<file path="src/rtl/axi4_bound_err_responder.sv">
// Terminating AXI4 slave for boundary-rejected bursts: it drains write data and
// returns SLVERR on B, and it returns len+1 zero-data SLVERR beats on R.
module axi4_bound_err_responder #(
  parameter int unsigned ID_WIDTH   = 4,
  parameter int unsigned DATA_WIDTH = 64,
  parameter logic [1:0]  ERR_RESP   = 2'b10
) (
  input  logic                  clk_i,
  input  logic                  rst_ni,
  // write address / data / response
  input  logic                  aw_valid_i,
  output logic                  aw_ready_o,
  input  logic [ID_WIDTH-1:0]   aw_id_i,
  input  logic [7:0]            aw_len_i,
  input  logic                  w_valid_i,
  output logic                  w_ready_o,
  input  logic                  w_last_i,
  output logic                  b_valid_o,
  input  logic                  b_ready_i,
  output logic [ID_WIDTH-1:0]   b_id_o,
  output logic [1:0]            b_resp_o,
  // read address / data
  input  logic                  ar_valid_i,
  output logic                  ar_ready_o,
  input  logic [ID_WIDTH-1:0]   ar_id_i,
  input  logic [7:0]            ar_len_i,
  output logic                  r_valid_o,
  input  logic                  r_ready_i,
  output logic [ID_WIDTH-1:0]   r_id_o,
  output logic [DATA_WIDTH-1:0] r_data_o,
  output logic [1:0]            r_resp_o,
  output logic                  r_last_o,
  // status
  output logic                  wlast_mismatch_o,
  output logic                  busy_o
);

  localparam logic [1:0] W_IDLE = 2'd0;
  localparam logic [1:0] W_DATA = 2'd1;
  localparam logic [1:0] W_RESP = 2'd2;

  localparam logic [0:0] R_IDLE = 1'b0;
  localparam logic [0:0] R_DATA = 1'b1;

  logic [1:0]          w_state;
  logic [ID_WIDTH-1:0] w_id;
  logic [7:0]          w_len;
  logic [7:0]          w_cnt;
  logic                w_mismatch;

  logic [0:0]          r_state;
  logic [ID_WIDTH-1:0] r_id;
  logic [7:0]          r_len;
  logic [7:0]          r_cnt;

  logic                w_at_len;
  logic                r_at_len;

  assign w_at_len = (w_cnt == w_len);
  assign r_at_len = (r_cnt == r_len);

  // Write engine: data phase ends on WLAST or on the AWLEN-th beat, whichever
  // comes first; disagreement between the two is flagged one cycle later.
  always_ff @(posedge clk_i or negedge rst_ni) begin
    if (!rst_ni) begin
      w_state    <= W_IDLE;
      w_id       <= '0;
      w_len      <= '0;
      w_cnt      <= '0;
      w_mismatch <= 1'b0;
    end else begin
      w_mismatch <= 1'b0;
      case (w_state)
        W_IDLE: begin
          if (aw_valid_i) begin
            w_id    <= aw_id_i;
            w_len   <= aw_len_i;
            w_cnt   <= '0;
            w_state <= W_DATA;
          end
        end
        W_DATA: begin
          if (w_valid_i) begin
            w_cnt <= w_cnt + 8'd1;
            if (w_last_i || w_at_len) begin
              w_state    <= W_RESP;
              w_mismatch <= w_last_i ^ w_at_len;
            end
          end
        end
        W_RESP: begin
          if (b_ready_i) begin
            w_state <= W_IDLE;
          end
        end
        default: w_state <= W_IDLE;
      endcase
    end
  end

  // Read engine: counter stops at len, so len=255 never wraps before RLAST.
  always_ff @(posedge clk_i or negedge rst_ni) begin
    if (!rst_ni) begin
      r_state <= R_IDLE;
      r_id    <= '0;
      r_len   <= '0;
      r_cnt   <= '0;
    end else begin
      case (r_state)
        R_IDLE: begin
          if (ar_valid_i) begin
            r_id    <= ar_id_i;
            r_len   <= ar_len_i;
            r_cnt   <= '0;
            r_state <= R_DATA;
          end
        end
        R_DATA: begin
          if (r_ready_i) begin
            if (r_at_len) begin
              r_state <= R_IDLE;
            end else begin
              r_cnt <= r_cnt + 8'd1;
            end
          end
        end
        default: r_state <= R_IDLE;
      endcase
    end
  end

  assign aw_ready_o       = (w_state == W_IDLE);
  assign w_ready_o        = (w_state == W_DATA);
  assign b_valid_o        = (w_state == W_RESP);
  assign b_id_o           = w_id;
  assign b_resp_o         = ERR_RESP;
  assign wlast_mismatch_o = w_mismatch;

  assign ar_ready_o = (r_state == R_IDLE);
  assign r_valid_o  = (r_state == R_DATA);
  assign r_id_o     = r_id;
  assign r_data_o   = '0;
  assign r_resp_o   = ERR_RESP;
  assign r_last_o   = (r_state == R_DATA) && r_at_len;

  assign busy_o = (w_state != W_IDLE) || (r_state != R_IDLE);

endmodule

</file>
<file path="config.mk">
export PLATFORM = asap7
export DESIGN_NAME = axi4_bound_err_responder
export DESIGN_NICKNAME = d
export VERILOG_FILES = /design/src/rtl/axi4_bound_err_responder.sv
export SDC_FILE = /design/constraint.sdc
export NUM_CORES = 1
export LEC_CHECK = 0
export BUFFER_PORTS_ARGS = -buffer_cell BUFx3_ASAP7_75t_R
export CAP_MARGIN = 20
export CORE_AREA = 1.2 1.2 11.2 11.4
export CORNER = TC
export CTS_BUF_LIST = BUFx8_ASAP7_75t_R
export DETAILED_ROUTE_END_ITERATION = 7
export DIE_AREA = 0 0 12.4 12.6
export MAX_ROUTING_LAYER = M5
export PLACE_DENSITY = 0.69
export SLEW_MARGIN = 20
export SYNTH_ARGS = -nofsm -noshare
export SYNTH_HDL_FRONTEND = slang
export SYNTH_SLANG_ARGS = --single-unit
</file>
<file path="constraint.sdc">
# times in ps, capacitances in fF
create_clock -name clk_i -period 250 [get_ports clk_i]
set_clock_uncertainty 15 [all_clocks]
set_input_delay 12.5 -clock clk_i [delete_from_list [all_inputs] [get_ports clk_i]]
set_output_delay 12.5 -clock clk_i [all_outputs]
set_load 0.5 [all_outputs]
</file>
**Word level (Yosys, flattened, before mapping)**

Cells that the tools add are included.

- $add $sub $neg: 2
- Equality and inequality tests: 11
- Multiplexer cells: 19
- Bitwise logic cells: 2
- Reductions and logical operators: 11

Operator list:

| cell | number |
|---|---|
| 8-bit 2-to-1 mux | 5 |
| 8-bit case mux with 2 select lines | 2 |
| 8-bit by 1-bit adder with 8-bit output (second input constant) | 2 |
| 8-bit equality test | 2 |
| 2-bit inequality test (second input constant) | 5 |
| 2-bit 2-to-1 mux | 4 |
| 1-bit 2-to-1 mux | 6 |
| 2-bit case mux with 3 select lines | 1 |
| 3-bit AND reduction | 2 |
| 2-bit by 1-bit inequality test with 1-bit output (second input constant) | 2 |
| 2-bit AND reduction | 2 |
| 4-bit AND reduction | 1 |
| 2-bit nonzero test | 2 |
| 2-bit by 1-bit equality test with 1-bit output (second input constant) | 1 |
| 2-bit equality test (second input constant) | 1 |
| 2-bit logical NOT | 1 |
| 1-bit logical OR | 2 |
| 1-bit case mux with 2 select lines | 1 |
| 1-bit logical AND | 1 |
| 1-bit inverter | 1 |
| 1-bit XOR | 1 |

- Bits in registers: 44
- Bits of input ports: 32
- Output and inout bits: 84
- Word-level logic and storage cells: 54

**Longest topological paths before layout**

- Depth in word-level cells: 5
- Depth in mapped cells: 6
- Gate-level depth less buffers: 5

**Least setup slack after synthesis**

Ideal clock, no wire load.

- Path type: flip-flop to flip-flop
- Start point: register r_cnt[1]
- End point: register r_cnt[3]
- Library setup time: 20.8 ps
- Arrival: 238.8 ps
- Data required time: 214.2 ps
- Path slack: -24.6 ps
- Stages on the path, launching flop included: 6
- Path buffers: 0
- Clock period less this slack: 274.6 ps
- Path through: DFFASRHQNx1 -> XNOR2x2 -> AND4x2 -> AO21x2 -> AND2x2 -> AO32x2

- Cells in the longest elaborated chain, start to end: 4
- Elaborated cells on any way between the ends: 7

RTL lines:

| element | line | source |
|---|---|---|
| from (decl) | 54 | `logic [7:0] r_cnt;` |
| from (signal assigned) | 123 | `r_cnt <= r_cnt + 8'd1;` |
| 8-bit by 1-bit adder with 8-bit output | 123 |  |
| 8-bit 2-to-1 mux | 120 | `if (r_at_len) begin` |
| 8-bit 2-to-1 mux | 119 | `if (r_ready_i) begin` |
| 8-bit case mux with 2 select lines | 109 | `case (r_state)` |

Several ways; a longest one is shown, not always the timed one. The select of a mux whose other input is x is not followed.
A chain may end at the register's enable or synchronous reset.

**Worst setup path after layout**

- Start point: register r_cnt[2]
- End point: register r_cnt[7]

Same word-level chain as after synthesis.

==> impl_metrics.ini <==
[placed_design]
dp_hpwl_um = 594
io_buffers = 47
globalplace.congestion = 0.625
detailedPlace.worstSlack_ps = -24.3
post_dp_cell_area_um2 = 46.9

[finish]
utilization_pct = 54.8
final_cell_area_um2 = 54.4
multi_input_comb_area_um2 = 16.0
nets = 519
n_antenna_cell = 0
drive_gt1_share_pct = 44.1
relative_area_change_from_synthesis_to_final_layout_pct = 40.0
n_fill_cell = 549
regArea_um2 = 16.7

[grt]
groute.usage.overall_pct = 8.02
vias_in_the_first_global_route = 2924
gr-total-overflow = 0
grt_start_max_net_pins = 45
grt_first_pass_wirelength_mm = 1.27

[pwr]
ir_drop_mv = 5.90
power_leakage_nw = 39.7
comb_power_share_pct = 50.1
power_switching_share_pct = 31.7
powerDensity_nw_per_um2 = 17600
share_clk_of_total_power_pct = 14.3
sequential_cell_fraction_of_total_power_pct = 35.6
power.internal_uw = 653
sw_pwr_uw = 303

[logic_synthesis]
yosysWarnings = 1
netlist.top_cell.by_area = DFFASRHQNx1
post_synth_instance_area_um2 = 38.9
ys.flop_type = DFFASRHQNx1
synth-async-reset-ratio_pct = 100
synthTopCellsByArea = DFFASRHQNx1 (43%), BUFx2 (14%), XNOR2x2 (7.0%)
netlist.area_leader.share_pct = 42.9
sequential_element_share_of_the_synthesized_area_pct = 42.9
ys_seq_elements = 44
yosys.cell_types.count = 33
postSynthAreaPerCell_um2 = 0.134
cell_count_after_synthesis = 290

[timing]
timing.fmax_ghz = 3.76
fin_ws_ps = -15.8
finalSetupViolCount = 8
worstMarginPinSlew_ps = 189
final_period_utilization_pct = 106
final_hold_viol_count = 0
grt_setup_unrepaired = true
fin_tns_setup_ps = -87.7
slew-limit-headroom_pct = 41.0
period_minus_slack_ps = 266
slew_violations = 0

[worst_hold_path]
hold_path_depth = 4
worstHoldStart = r_ready_i
min_to = r_cnt[5]
timing.hold.worst.class = in2reg

[worst_setup_path]
timing.critical_path.fanout_max = 3
data_arrival_time_at_the_worst_slack_endpoint_ps = 294
r2r-end = r_cnt[7]
timing.reg2reg.setup_slack_ps = -16
timing.rr.start = r_cnt[2]
worstRegToRegCells = 6
setup.worst_path.class = reg2reg
critical_path_required_ps = 279
startpoint_type = flip-flop
worst_setup_path_end_kind = flip-flop

[floorplanning]
design.die.area_um2 = 156
die_h_um = 12.6
core.rowCount = 37
die-width_um = 12.4
floorplan.initialDensity_pct = 39.2
core-area_um2 = 99.3
boundaryPins = 116

[cts]
cts-root-buf = BUFx8
numCtsBuffers = 5
cts.htree.levels = 2
cts.clk_slew.worst_paths_ps = 17
insertion_delay_ps = 48
clock_sinks = 44
cts.path.max_buffers = 2
tritoncts = done

[run_status]
outcome = finished, violations left
violations = setup timing

[routing]
routed_wirelength_um = 804
detailroute.via_count = 2957
postRouteAntennaNets = 0
wl_per_cell_um = 1.43
remaining_drc_errors = 0
viasPerCell = 5.27
drt-initial-drc-count = 69
detailedRoute.firstPassIterationCount = 4

[job]
maxCapViolCount = 0
==> logic make-up (layout without fill, tap and decap cells) <==
group                  after synthesis  in the layout  share of synthesized area (%)
AO/OA/AOI/OAI                       50             50                           13.1
XOR/XNOR                            18             18                           7.42
buffers and inverters               96            183                           16.5
flip-flops                          44             44                           42.9
other                                2            112                          0.225
AND/OR/NAND/NOR                     80             80                           19.9
==> metal layers <==
layer	vias up	track usage, %	wire length [um]
M4	85	2.40	76
M6	0	-	0
M1	1157	-	-
M2	1516	11.7	256
M3	199	13.3	419
M7	-	-	0
M5	0	2.49	53
==> cells in the mapped netlist, types with 2 or more instances <==
| cell | instances |
|---|---|
| DFFASRHQNx1 | 44 |
| OAI21x1 | 7 |
| XNOR2x2 | 17 |
| OR2x2 | 2 |
| NAND2x1 | 10 |
| AND3x1 | 11 |
| BUFx2 | 76 |
| AND4x2 | 3 |
| AOI21x1 | 3 |
| AND5x1 | 2 |
| AND2x2 | 12 |
| NAND3x1 | 2 |
| AO221x1 | 3 |
| OR3x1 | 6 |
| AO21x1 | 28 |
| OA211x2 | 3 |
| AO21x2 | 2 |
| NOR2x1 | 24 |
| INVx1 | 20 |
| OA21x2 | 2 |
==> through the flow <==
stage | power [mW] | cells | hold WS (ps)
2_1_floorplan | 0.660 | 400 | -23.7
3_3_place_gp | 0.764 | 472 | 18.1
3_5_place_dp | 0.769 | 472 | 17.9
4_1_cts | 0.937 | 549 | 0.0212
5_1_grt | 0.992 | 561 | 0.596
6_report | 0.956 | 561 | 0.918
==> state kept, by name, indices dropped and copies added, names as in the netlist <==
register,count
w_state,2
r_id_o,4
r_valid_o,1
r_len,8
b_id_o,4
w_cnt,8
wlast_mismatch_o,1
r_cnt,8
w_len,8
==> worst max-delay path, cell delays in order (launching register included) <==
cell and delay [ps]:
DFFASRHQNx1 65, BUFx3 26, OR3x2 37, OR2x6 29, OR3x1 32, OR3x1 32
AO21x2 25
==> placed cells by master, fill, tap and decap left out, drive strengths merged, types with 4 or more instances in the layout <==
cell type,n
AND2,12
AND3,12
AND4,4
AO21,30
BUF,161
DFFASRHQN,44
INV,22
NAND2,11
NOR2,24
OAI21,7
OR3,7
TIEHI,46
TIELO,66
XNOR2,17
==> power by group through the flow <==
stage / clock network (mW) / logic [mW] / registers, mW
2_1_floorplan: 0 / 0.305 / 0.355
3_3_place_gp: 0 / 0.415 / 0.349
3_5_place_dp: 0 / 0.419 / 0.350
4_1_cts: 0.140 / 0.453 / 0.343
5_1_grt: 0.146 / 0.501 / 0.346
6_report: 0.137 / 0.479 / 0.340
==> layout make-up <==
cell class,count,area share [%]
Timing Repair Buffer,156,23.5
Inverter,20,1.63
Sequential cell,44,30.6
Tap cell,74,3.96
Multi-Input combinational cell,148,29.4
Clock buffer,5,1.61
Tie cell,112,9.00
Clock inverter,2,0.188
==> what timing repair did <==
action / 4_1_cts / 5_1_grt
hold buffers: 62 / 3
pin swaps: 9 / 12
setup buffers: 8 / 9
endpoints found under the hold margin: 79 / 3
gates resized for setup: 4 / 1
endpoints found under the setup margin: 13 / 15
==> worst max path at each step <==
| stage | from | end |
|---|---|---|
| after detailed placement | r_cnt[0] | r_cnt[3] |
| after global placement | r_cnt[0] | r_cnt[3] |
| after CTS | r_cnt[1] | r_last_o |
| final | r_cnt[2] | r_cnt[7] |
| after floorplan | r_cnt[5] | r_cnt[3] |
| after global routing | r_cnt[0] | r_cnt[7] |
Note: power is estimated with default switching activity, not from simulation.
